`src/rtl/mem_port_arbiter_pkg.sv`:
```
// rtl/mem_port_arbiter_pkg.sv - shared widths, FSM and owner encodings for the memory port arbiter
package mem_port_arbiter_pkg;

  localparam int DataWidth  = 32;
  localparam int AddrWidth  = 32;
  localparam int Func3Width = 3;
  localparam int CntWidth   = 4;

  localparam logic [Func3Width-1:0] FUNC3_WORD = 3'b010;

  typedef enum logic [1:0] {
    ARB_IDLE   = 2'd0,
    ARB_ACCESS = 2'd1,
    ARB_RESP   = 2'd2
  } arb_state_e;

  typedef enum logic {
    OWNER_IF = 1'b0,
    OWNER_LS = 1'b1
  } owner_e;

endpackage

```
`src/rtl/mem_port_arbiter_arb_pick.sv`:
```
// rtl/mem_port_arbiter_arb_pick.sv - combinational winner selection between fetch and load/store
// ARB_ROUND_ROBIN_EN: alternate on ties using last grant; otherwise LS beats IF.
module arb_pick
  import mem_port_arbiter_pkg::*;
(
  input  logic   i_if_req,
  input  logic   i_ls_req,
  input  owner_e i_last_grant,
  output logic   o_grant_valid,
  output owner_e o_grant_owner
);

  logic w_prefer_if;

`ifdef ARB_ROUND_ROBIN_EN
  assign w_prefer_if = (i_last_grant == OWNER_LS);
`else
  logic w_unused_last_grant;
  assign w_unused_last_grant = i_last_grant;
  assign w_prefer_if         = 1'b0;
`endif

  assign o_grant_valid = i_if_req | i_ls_req;

  // A lone requester always wins; w_prefer_if only breaks ties.
  always_comb begin
    o_grant_owner = OWNER_LS;
    if (i_if_req && (!i_ls_req || w_prefer_if)) begin
      o_grant_owner = OWNER_IF;
    end
  end

endmodule

```
`src/rtl/mem_port_arbiter.sv`:
```
// rtl/mem_port_arbiter.sv - shares one data memory between fetch and load/store with fixed latency
// Tie policy selected by ARB_ROUND_ROBIN_EN inside arb_pick.
module mem_port_arbiter
  import mem_port_arbiter_pkg::*;
#(
  parameter int DATA_W      = DataWidth,
  parameter int ADDR_W      = AddrWidth,
  parameter int MEM_LATENCY = 1
) (
  input  logic                  clk,
  input  logic                  reset,
  input  logic                  if_req,
  input  logic [ADDR_W-1:0]     if_addr,
  output logic                  if_ready,
  output logic [DATA_W-1:0]     if_rdata,
  input  logic                  ls_req,
  input  logic                  ls_we,
  input  logic [ADDR_W-1:0]     ls_addr,
  input  logic [DATA_W-1:0]     ls_wdata,
  input  logic [Func3Width-1:0] ls_func3,
  output logic                  ls_ready,
  output logic [DATA_W-1:0]     ls_rdata,
  output logic [ADDR_W-1:0]     mem_addr,
  output logic                  mem_we,
  output logic [DATA_W-1:0]     mem_wdata,
  output logic [Func3Width-1:0] mem_func3,
  input  logic [DATA_W-1:0]     mem_rdata
);

  localparam logic [CntWidth-1:0] CNT_LOAD = CntWidth'(MEM_LATENCY - 1);

  arb_state_e            r_state;
  arb_state_e            w_next_state;
  logic [CntWidth-1:0]   r_cnt;
  owner_e                r_owner;
  owner_e                r_last_grant;
  logic                  r_is_store;
  logic [ADDR_W-1:0]     r_mem_addr;
  logic [DATA_W-1:0]     r_mem_wdata;
  logic [Func3Width-1:0] r_mem_func3;
  logic [DATA_W-1:0]     r_if_rdata;
  logic [DATA_W-1:0]     r_ls_rdata;

  logic   w_grant_valid;
  owner_e w_grant_owner;
  logic   w_grant;
  logic   w_capture;
  logic   w_mem_we;
  logic   w_if_ready;
  logic   w_ls_ready;

  arb_pick u_arb_pick (
    .i_if_req      (if_req),
    .i_ls_req      (ls_req),
    .i_last_grant  (r_last_grant),
    .o_grant_valid (w_grant_valid),
    .o_grant_owner (w_grant_owner)
  );

  always_ff @(posedge clk) begin
    if (reset) begin
      r_state <= ARB_IDLE;
    end else begin
      r_state <= w_next_state;
    end
  end

  always_comb begin
    w_next_state = r_state;
    w_grant      = 1'b0;
    w_capture    = 1'b0;
    w_mem_we     = 1'b0;
    w_if_ready   = 1'b0;
    w_ls_ready   = 1'b0;
    unique case (r_state)
      ARB_IDLE: begin
        if (w_grant_valid) begin
          w_grant      = 1'b1;
          w_next_state = ARB_ACCESS;
        end
      end
      ARB_ACCESS: begin
        // Counter still holds its load value only in the first access cycle.
        w_mem_we = r_is_store && (r_cnt == CNT_LOAD);
        if (r_cnt == '0) begin
          w_capture    = 1'b1;
          w_next_state = ARB_RESP;
        end
      end
      ARB_RESP: begin
        w_if_ready   = (r_owner == OWNER_IF);
        w_ls_ready   = (r_owner == OWNER_LS);
        w_next_state = ARB_IDLE;
      end
      default: w_next_state = ARB_IDLE;
    endcase
  end

  always_ff @(posedge clk) begin
    if (reset) begin
      r_cnt        <= '0;
      r_owner      <= OWNER_LS;
      r_last_grant <= OWNER_LS;
      r_is_store   <= 1'b0;
      r_mem_addr   <= '0;
      r_mem_wdata  <= '0;
      r_mem_func3  <= '0;
      r_if_rdata   <= '0;
      r_ls_rdata   <= '0;
    end else begin
      if (w_grant) begin
        r_owner      <= w_grant_owner;
        r_last_grant <= w_grant_owner;
        r_cnt        <= CNT_LOAD;
        if (w_grant_owner == OWNER_LS) begin
          r_mem_addr  <= ls_addr;
          r_mem_wdata <= ls_wdata;
          r_mem_func3 <= ls_func3;
          r_is_store  <= ls_we;
        end else begin
          r_mem_addr  <= if_addr;
          r_mem_func3 <= FUNC3_WORD;
          r_is_store  <= 1'b0;
        end
      end else if (r_state == ARB_ACCESS && r_cnt != '0) begin
        r_cnt <= r_cnt - CntWidth'(1);
      end
      if (w_capture && !r_is_store) begin
        if (r_owner == OWNER_LS) begin
          r_ls_rdata <= mem_rdata;
        end else begin
          r_if_rdata <= mem_rdata;
        end
      end
    end
  end

  // Gating with reset keeps a write or handshake from escaping in the reset cycle.
  assign mem_we    = w_mem_we & ~reset;
  assign if_ready  = w_if_ready & ~reset;
  assign ls_ready  = w_ls_ready & ~reset;
  assign mem_addr  = r_mem_addr;
  assign mem_wdata = r_mem_wdata;
  assign mem_func3 = r_mem_func3;
  assign if_rdata  = r_if_rdata;
  assign ls_rdata  = r_ls_rdata;

endmodule

```
`config.mk`:
```
export PLATFORM = asap7
export DESIGN_NAME = mem_port_arbiter
export DESIGN_NICKNAME = d
export VERILOG_FILES = /design/src/rtl/mem_port_arbiter_pkg.sv /design/src/rtl/mem_port_arbiter_arb_pick.sv /design/src/rtl/mem_port_arbiter.sv
export SDC_FILE = /design/constraint.sdc
export NUM_CORES = 1
export LEC_CHECK = 0
export CORE_ASPECT_RATIO = 0.7
export CORE_MARGIN = 1.2
export CORE_UTILIZATION = 53
export CORNER = TC
export CTS_BUF_LIST = BUFx4_ASAP7_75t_R BUFx8_ASAP7_75t_R BUFx16f_ASAP7_75t_R
export DETAILED_ROUTE_END_ITERATION = 10
export DONT_BUFFER_PORTS = 1
export PLACE_DENSITY = 0.82
export SKIP_CTS_REPAIR_TIMING = 1
export SYNTH_ARGS = -nofsm -noshare
export SYNTH_HDL_FRONTEND = slang
export SYNTH_HIERARCHICAL = 1
export SYNTH_MINIMUM_KEEP_SIZE = 0
export SYNTH_SLANG_ARGS = --single-unit
```
`constraint.sdc`:
```
# times in ps, capacitances in fF
create_clock -name clk -period 240 [get_ports clk]
set_clock_uncertainty 10 [all_clocks]
set_input_delay 24 -clock clk [delete_from_list [all_inputs] [get_ports clk]]
set_output_delay 24 -clock clk [all_outputs]
set_load 2 [all_outputs]
```
==> impl_results.md, run 1 <==
* Fin worst setup slack at -70.4 ps
* Hold Vio Cnt, Final at 138
* Clock sink count at 139
* Detailed Route Iter0 Violations at 155
* Yosys warning count at 33
* Die Span Y at 13.2 microns
* Distinct cells, synth at 24
* Slew Limit Fails at 0
* Top_reg_cell synth: DFFHQNx1
* Congestion Overflow GR at 0
* Worst Path Required at 206 ps
* Via count at 7,268
* Top cell type's share of synthesized area at 0.462
* RSZ-0062 raised after global routing: yes
* Largest net degree at the start of global routing at 54
* 1st-pass router iterations at 4
* Tcrit/Tclk final at 1.29
* Fraction of registers with async set/reset at 0
* Main combinational cell family by area after synthesis: compound AO/OA/AOI/OAI gates
* CTS root buffer: BUFx4
* CP arrival at 276 ps
* Gpl congestion at 0.554
* XOR/XNOR share of the synthesized area at 0.00183
* GRT Resource Usage Total at 0.0978
* Nets at 1,027
* # IOs at 270
* First-pass GRT wire length at 2.95 mm
* Post-synthesis sequential area ratio at 0.462
* Slew @ Worst Pin at 118 ps
* Syn Inst Count at 703
* Max-cap violations at 0
* Fmax at 3220 MHz
* Min cycle time layout at 310 ps
* Synthesized net count at 839
* Area post-placement at 88.9 sq um
* Core ar. at 161 sq um
* Slew HR at 0.632
* Clock Tree Buf Depth at 2
* Cell taking the most area after synthesis: DFFHQNx1
* Non-filler cells, final at 982
* Cell Count Post-Placement at 754
* Via density at 7.40
* Synthesized flop and latch total at 139
* H-tree Lvls at 4
* Die W at 17.8 microns
* Startpoint types: flop
* Antenna Diode Count at 0
* Largest cells by area after synthesis: DFFHQNx1 46%, OA211x2 17%, INVx1 7.1%
* Final setup viols at 102
* Endpoint type of the worst setup path: output port
* Number of global-route vias before repair at 5,594
* Antenna Nets Post-Route at 0
* Row count at 39
* Compound-cell area share of the yosys netlist at 0.246
* Failing checks: hold timing, setup timing
* Area delta synth->final at 30.0%
* Hold WC Path Type: input port to flop
* Die area at 234 sq um
* DRC viols at 0
* Post-synthesis adder-cell area fraction at 0
* Wirelength, routed at 2.35 mm
* Simple-Gate Fraction of Synth Area at 0.165
* Critical path fanouts, max at 4
* Setup slack after placement at -23.6 ps
* Pleak at 111 nW
* P per Cell Area at 19,400 mW/mm^2
* Worst-path clk slew at 14 ps
* Status: finished with violations
* Crit Path Class: flop to output port
* Max VDD drop at 10,800 uV
* PortBufs at 0
* Fin area at 114 sq um
* Share of cells above drive strength 1 at 0.561
* Effective utilization at floorplan at 0.544
* Routed WL per cell at 2.39 microns
* Synth Cell Area at 87.8 sq um
* TritonCTS clock tree: built
* Clk Latency, worst-skew pair at 105 ps
* Detailed Place HPWL at 1.50 mm
* Synth Area per Inst at 0.125 sq um
* TritonCTS Buffers at 17
* Hold Slack at -69.7 ps
==> power by group <==
group	internal [W]	leakage [nW]	total (W)	switching [W]
sequential	0.000790	31.2	0.000809	0.0000197
clock	0.000576	11.3	0.000936	0.000360
combinational	0.000246	68.8	0.000469	0.000223
total	0.00161	111	0.00221	0.000602
==> logic make-up (layout without fill, tap and decap cells) <==
kind of cell,after synthesis,after routing
buffers and inverters,199,397
xor gates and xnor gates,1,1
DFF,139,139
and+or+nand+nor,162,165
AOI/OAI and AO/OA,202,202
==> per-layer routing <==
| layer | track usage | routed length, microns | up-vias |
|---|---|---|---|
| M5 | 0.0572 | 174 | 0 |
| M6 | 0 | 0 | 0 |
| M2 | 0.195 | 720 | 3678 |
| M7 | 0 | 0 | - |
| M3 | 0.172 | 1070 | 723 |
| M4 | 0.0631 | 379 | 177 |
| M1 | - | - | 2690 |
==> layout make-up <==
type                            count  area, sq um
Fill cell                         664         47.3
Sequential cell                   139         40.5
Multi-Input combinational cell    368         37.2
Timing Repair Buffer              222         19.4
Inverter                          143         6.33
Clock buffer                       20         6.05
Clock inverter                     12         2.42
Tap cell                           78         2.27
==> critical path, stage by stage (launching register included) <==
cell	delay [ps]
DFFHQNx1	64
INVx2	19
BUFx3	21
AND2x4	19
AND3x4	27
AND2x4	21
==> stage by stage <==
| stage | util | power (W) | setup TNS [ps] |
|---|---|---|---|
| after floorplan | - | 0.00116 | -711 |
| after global placement | 0.551 | 0.00119 | -1290 |
| after detailed placement | 0.551 | 0.00119 | -1836 |
| after CTS | 0.603 | 0.00212 | -2035 |
| after global routing | 0.707 | 0.00227 | -3314 |
| final | 0.707 | 0.00221 | -3035 |
==> sequential cells by signal, indices dropped and copies added, names as in the netlist <==
name	flops
if_rdata	32
ls_rdata	32
mem_addr	32
mem_wdata	32
r_cnt	4
mem_func3	3
r_state	2
r_is_store	1
r_last_grant	1
==> cells in the mapped netlist (all sizes together) (2+ instances only) <==
master  count
AND2       40
INV       143
AND4        4
DFFHQN    139
AND3        6
NOR2        2
NAND2       5
OR4         2
OA211     130
OR3        35
AO21       68
OR2        66
BUF        56
AOI21       2
==> path summary, 6_finish.rpt <==
path / slack, ps / startpoint / cells after the start / to
worst max-delay path: -70 / r_state[0] / 5 / mem_we
worst min-delay path: -70 / reset / 2 / r_state[0]
worst min register to register: 73 / r_cnt[3] / 3 / r_cnt[3]
worst max register to register: -52 / r_state[0] / 7 / ls_rdata[27]
==> layout by cell type (no fill, tap or decap), types with 3 or more instances in the layout <==
| cell | instances |
|---|---|
| DFFHQNx1 | 139 |
| OR3x1 | 35 |
| OA211x2 | 130 |
| BUFx16f | 18 |
| AND4x2 | 3 |
| BUFx6f | 20 |
| INVx2 | 5 |
| AND3x1 | 4 |
| NAND2x1 | 4 |
| AO21x1 | 68 |
| OR2x2 | 65 |
| BUFx2 | 164 |
| BUFx4f | 3 |
| INVx1 | 138 |
| BUFx3 | 28 |
| BUFx12f | 3 |
| OR2x6 | 4 |
| CKINVDCx5p33 | 3 |
| AND2x2 | 38 |
(Power assumes the default switching activity.)
==> run 2, diff against run 1 <==
--- a/config.mk
+++ b/config.mk
@@ -5,6 +5,7 @@
 export SDC_FILE = /design/constraint.sdc
 export NUM_CORES = 1
 export LEC_CHECK = 0
+export CAP_MARGIN = 20
 export CORE_ASPECT_RATIO = 0.7
 export CORE_MARGIN = 1.2
 export CORE_UTILIZATION = 53
@@ -12,8 +13,9 @@
 export CTS_BUF_LIST = BUFx4_ASAP7_75t_R BUFx8_ASAP7_75t_R BUFx16f_ASAP7_75t_R
 export DETAILED_ROUTE_END_ITERATION = 10
 export DONT_BUFFER_PORTS = 1
-export PLACE_DENSITY = 0.82
+export PLACE_DENSITY = 0.72
 export SKIP_CTS_REPAIR_TIMING = 1
+export SLEW_MARGIN = 10
 export SYNTH_ARGS = -nofsm -noshare
 export SYNTH_HDL_FRONTEND = slang
 export SYNTH_HIERARCHICAL = 1
==> run 2 against run 1 <==
- non-clock buffer count rose by 17
- via count shrank 0.84%
- routed wire length shrank 1.1%
- critical path type unchanged
- hold slack lost 26 ps
- the flow still finishes with violations (hold timing, setup timing)
==> impl_results.md, run 2 (synthesis gave the netlist of run 1 again) <==
* Status: finished with violations
* Failing checks: hold timing, setup timing
* Slew Limit Fails at 0
* Critical-path top delay cell: DFFHQNx1
* Cell Count Post-Placement at 758
* H-tree Lvls at 4
* Critical Path Max Stage Delay at 64 ps
* Nets at 1,044
* Worst r2r src: r_cnt[2]
* Wirelength, routed at 2.32 mm
* Area delta synth->final at 32.2%
* GRT Resource Usage Total at 0.0986
* Die W at 17.8 microns
* Detailed Place HPWL at 1.48 mm
* Fin worst setup slack at -74.6 ps
* Hold Path End: r_state[0]
* Hold Vio Cnt, Final at 139
* RR Endpoint: ls_rdata[5]
* Number of global-route vias before repair at 5,611
* Gpl congestion at 0.542
* Pleak at 114 nW
* Crit Path Class: flop to output port
* # IOs at 270
* Max VDD drop at 9940 uV
* Setup slack after placement at -22.9 ps
* Worst Path Required at 206 ps
* Clock Tree Buf Depth at 2
* 1st-pass router iterations at 4
* Most common cell after layout, fill and taps aside: BUFx2
* Startpoint types: flop
* Endpoint type of the worst setup path: output port
* PortBufs at 0
* Clock sink count at 139
* Max-cap violations at 0
* CP arrival at 281 ps
* Filler cells at 676
* Worst r2r path cells at 7
* RSZ-0062 raised after global routing: yes
* Antenna Diode Count at 0
* Worst R2R Setup Slack at -61 ps
* Final setup viols at 138
* Min cycle time layout at 315 ps
* Die Span Y at 13.2 microns
* Hold Crit Start: reset
* Final core utilization at 0.719
* Hold Slack at -96.0 ps
* First-pass GRT wire length at 3.01 mm
* Core ar. at 161 sq um
* Via density at 7.21
* Hold WC Path Type: input port to flop
* Worst-path clk slew at 14 ps
* CTS root buffer: BUFx4
* TritonCTS Buffers at 17
* Row count at 39
* Die area at 234 sq um
* Share of cells above drive strength 1 at 0.571
* Via count at 7,207
* Hold Path Cell Cnt at 1
* Effective utilization at floorplan at 0.544
* Most frequent cells in the layout: 167 x BUFx2, 139 x DFFHQNx1, 138 x INVx1, 130 x OA211x2, 68 x AO21x1
* Slew HR at 0.618
* Critical path fanouts, max at 4
* Congestion Overflow GR at 0
* Non-filler cells, final at 999
* Crit-path cells: AND4x2 > BUFx6f > AND3x4 > AND2x4
* Largest net degree at the start of global routing at 73
* P per Cell Area at 19,300 mW/mm^2
* Clk Latency, worst-skew pair at 106 ps
* Antenna Nets Post-Route at 0
* Fmax at 3180 MHz
* TritonCTS clock tree: built
* Tcrit/Tclk final at 1.31
* DRC viols at 0
* Fin area at 116 sq um
* Area post-placement at 89.1 sq um
* Routed WL per cell at 2.32 microns
* Slew @ Worst Pin at 122 ps
* Detailed Route Iter0 Violations at 157
run 2: changes by cell type in the layout (fill, tap and decap cells not counted), sizes merged:
cell,change
INV,+1
CKINVDC,-2
BUF,+18
run 2: final cells by class:
cell class | count | area [sq um] | area share
Sequential cell | 139 | 40.5 | 0.349
Multi-Input combinational cell | 368 | 37.3 | 0.322
Timing Repair Buffer | 239 | 21.6 | 0.186
Inverter | 143 | 6.33 | 0.0545
Clock buffer | 21 | 6.23 | 0.0536
Tap cell | 78 | 2.27 | 0.0196
Clock inverter | 11 | 1.79 | 0.0154
run 2: layer usage:
| metal | routed length [microns] | GRT usage |
|---|---|---|
| M2 | 792 | 0.207 |
| M3 | 1010 | 0.169 |
| M4 | 367 | 0.0727 |
| M5 | 151 | 0.0425 |
| M6 | 0 | 0 |
| M7 | 0 | 0 |
run 2: power by group:
group / internal (W) / total, W / switching (W)
clock network: 0.000584 / 0.000936 / 0.000352
logic: 0.000268 / 0.000496 / 0.000227
registers: 0.000790 / 0.000809 / 0.0000193
total: 0.00164 / 0.00224 / 0.000599
run 2: critical path: cells and delay by family (launching register included):
family	cells	cell delay, ps
AND/OR/NAND/NOR	3	92
flip-flops	1	64
buffers and inverters	1	20
run 2: worst max-delay path by stage:
stage,startpoint,end
2_1_floorplan,r_cnt[0],if_rdata[1]
3_3_place_gp,r_cnt[1],ls_rdata[29]
3_5_place_dp,r_cnt[1],ls_rdata[27]
4_1_cts,r_state[0],mem_we
5_1_grt,r_state[0],mem_we
6_report,r_cnt[2],mem_we
run 2: through the flow:
stage	setup TNS, ps	power [W]	hold WS (ps)
after floorplan	-711	0.00116	8.71
after global placement	-1086	0.00119	10.6
after detailed placement	-1221	0.00120	11.4
after CTS	-1932	0.00212	-99.5
after global routing	-6177	0.00229	-102
final	-5452	0.00224	-96.0
==> run 3, diff against run 2 <==
--- a/config.mk
+++ b/config.mk
@@ -14,6 +14,7 @@
 export DETAILED_ROUTE_END_ITERATION = 10
 export DONT_BUFFER_PORTS = 1
 export PLACE_DENSITY = 0.72
+export REMOVE_ABC_BUFFERS = 1
 export SKIP_CTS_REPAIR_TIMING = 1
 export SLEW_MARGIN = 10
 export SYNTH_ARGS = -nofsm -noshare
==> run 3 against run 2 <==
- the flow still finishes with violations (hold timing, setup timing)
- count of clock-buffer cells in the layout stayed put
- global-route usage up 0.13 points
- setup slack worse by 8.0 ps
- fmax decreased by 2.5%
- first-iteration DRC count decreased by 17%
- cell area decreased by 2.0%
- final cell count down 1.1%
- routed wire length is 1.2% higher
- hold slack got worse by 0.97 ps
- critical endpoint unchanged
- largest cell class unchanged
- largest power group unchanged
- highest routed layer unchanged
==> impl_results.md, run 3 (synthesis gave the netlist of run 1 again) <==
* Status: finished with violations
* Failing checks: hold timing, setup timing
* Most frequent cells in the layout: 167 x BUFx2, 139 x INVx1, 139 x DFFHQNx1, 130 x OA211x2, 68 x AO21x1
* Non-filler cells, final at 988
* TritonCTS Buffers at 17
* Most common cell after layout, fill and taps aside: BUFx2
* # IOs at 270
* TritonCTS clock tree: built
* Number of global-route vias before repair at 5,673
* Nets at 1,033
* First-pass GRT wire length at 3.04 mm
* Congestion Overflow GR at 0
* Die area at 234 sq um
* Area of the multi-input gates at 37.0 sq um
* Clock Tree Buf Depth at 2
* Worst-path clk slew at 14 ps
* Area post-placement at 89.1 sq um
* Max VDD drop at 9970 uV
* Die W at 17.8 microns
* Hold Vio Cnt, Final at 139
* GRT Resource Usage Total at 0.0999
* Area delta synth->final at 29.6%
* Crit Path Class: flop to output port
* Via count at 7,231
* Pleak at 111 nW
* CP arrival at 289 ps
* Startpoint types: flop
* Fin worst setup slack at -82.7 ps
* Core ar. at 161 sq um
* RSZ-0062 raised after global routing: yes
* Max-cap violations at 0
* Fmax at 3100 MHz
* Slew Limit Fails at 0
* Hold Slack at -97.0 ps
* Clock sink count at 139
* Min cycle time layout at 323 ps
* Filler cells at 680
* Final setup viols at 121
* Antenna Nets Post-Route at 0
* Worst R2R Setup Slack at -57 ps
* Gpl congestion at 0.540
* Share of cells above drive strength 1 at 0.562
* Logic gate share of total power at 0.214
* Slew HR at 0.672
* Detailed Place HPWL at 1.52 mm
* CTS root buffer: BUFx4
* Clock power share at 0.421
* Die Span Y at 13.2 microns
* Net Sw Power at 0.000591 W
* Critical path fanouts, max at 3
* DRC viols at 0
* Routed WL per cell at 2.38 microns
* Detailed Route Iter0 Violations at 130
* 1st-pass router iterations at 4
* Seq pwr share at 0.364
* Switching Fraction at 0.266
* Wirelength, routed at 2.35 mm
* Hold WC Path Type: input port to flop
* H-tree Lvls at 4
* Clk Latency, worst-skew pair at 105 ps
* Register area at 40.5 sq um
* Effective utilization at floorplan at 0.544
* Cell Count Post-Placement at 758
* PortBufs at 0
* Tcrit/Tclk final at 1.34
* Row count at 39
* Largest net degree at the start of global routing at 54
* Endpoint type of the worst setup path: output port
* Via density at 7.32
* Worst Path Required at 206 ps
* P per Cell Area at 19,500 mW/mm^2
* Pint at 0.00163 W
* Fin area at 114 sq um
* Slew @ Worst Pin at 105 ps
* Antenna Diode Count at 0
[run 3: critical path, stage by stage, from the launching register on]
cell and delay, ps:
DFFHQNx1 58, BUFx3 27, INVx3 9, BUFx6f 16
AND2x4 18, AND3x1 29, AND2x2 26
[run 3: cell type report]
type | count | share of cell area
flip-flops and latches | 139 | 0.356
multi-input cells | 368 | 0.325
repair buffers | 228 | 0.174
inverters | 143 | 0.0556
clock buffers | 21 | 0.0554
well taps | 78 | 0.0200
clock inverters | 11 | 0.0135
[run 3: routing by layer]
metal  global-route usage  wire (microns)  up-vias
M1                      -               -     2702
M2                  0.204             803     3646
M3                  0.176            1030      683
M6                      0               0        0
M5                 0.0548             186        0
M7                      0               0        -
M4                 0.0626             325      200
[run 3: worst paths after layout]
path,start,to,depth (start not counted)
max,r_state[0],mem_we,6
max reg2reg,r_cnt[0],ls_rdata[11],8
min,reset,r_state[0],1
min reg2reg,r_cnt[3],r_cnt[3],2
[run 3: power groups by stage]
stage               sequential (W)  combinational [W]  clock (W)
floorplan                 0.000833           0.000305          0
global placement          0.000830           0.000365          0
detailed placement        0.000830           0.000371          0
CTS                       0.000810           0.000372   0.000941
global route              0.000811           0.000496   0.000964
finish                    0.000809           0.000476   0.000936
[run 3: metrics by stage]
stage | total power [W] | hold WS (ps) | setup TNS (ps) | setup WS, ps | utilization
after floorplan | 0.00114 | 8.71 | -25140 | -281 | -
after global routing | 0.00227 | -102 | -4373 | -91.5 | 0.704
after detailed placement | 0.00120 | 10.2 | -1533 | -24.3 | 0.551
after CTS | 0.00212 | -102 | -2229 | -105 | 0.600
final | 0.00222 | -97.0 | -3614 | -82.7 | 0.704
after global placement | 0.00119 | 9.77 | -1262 | -19.7 | 0.551
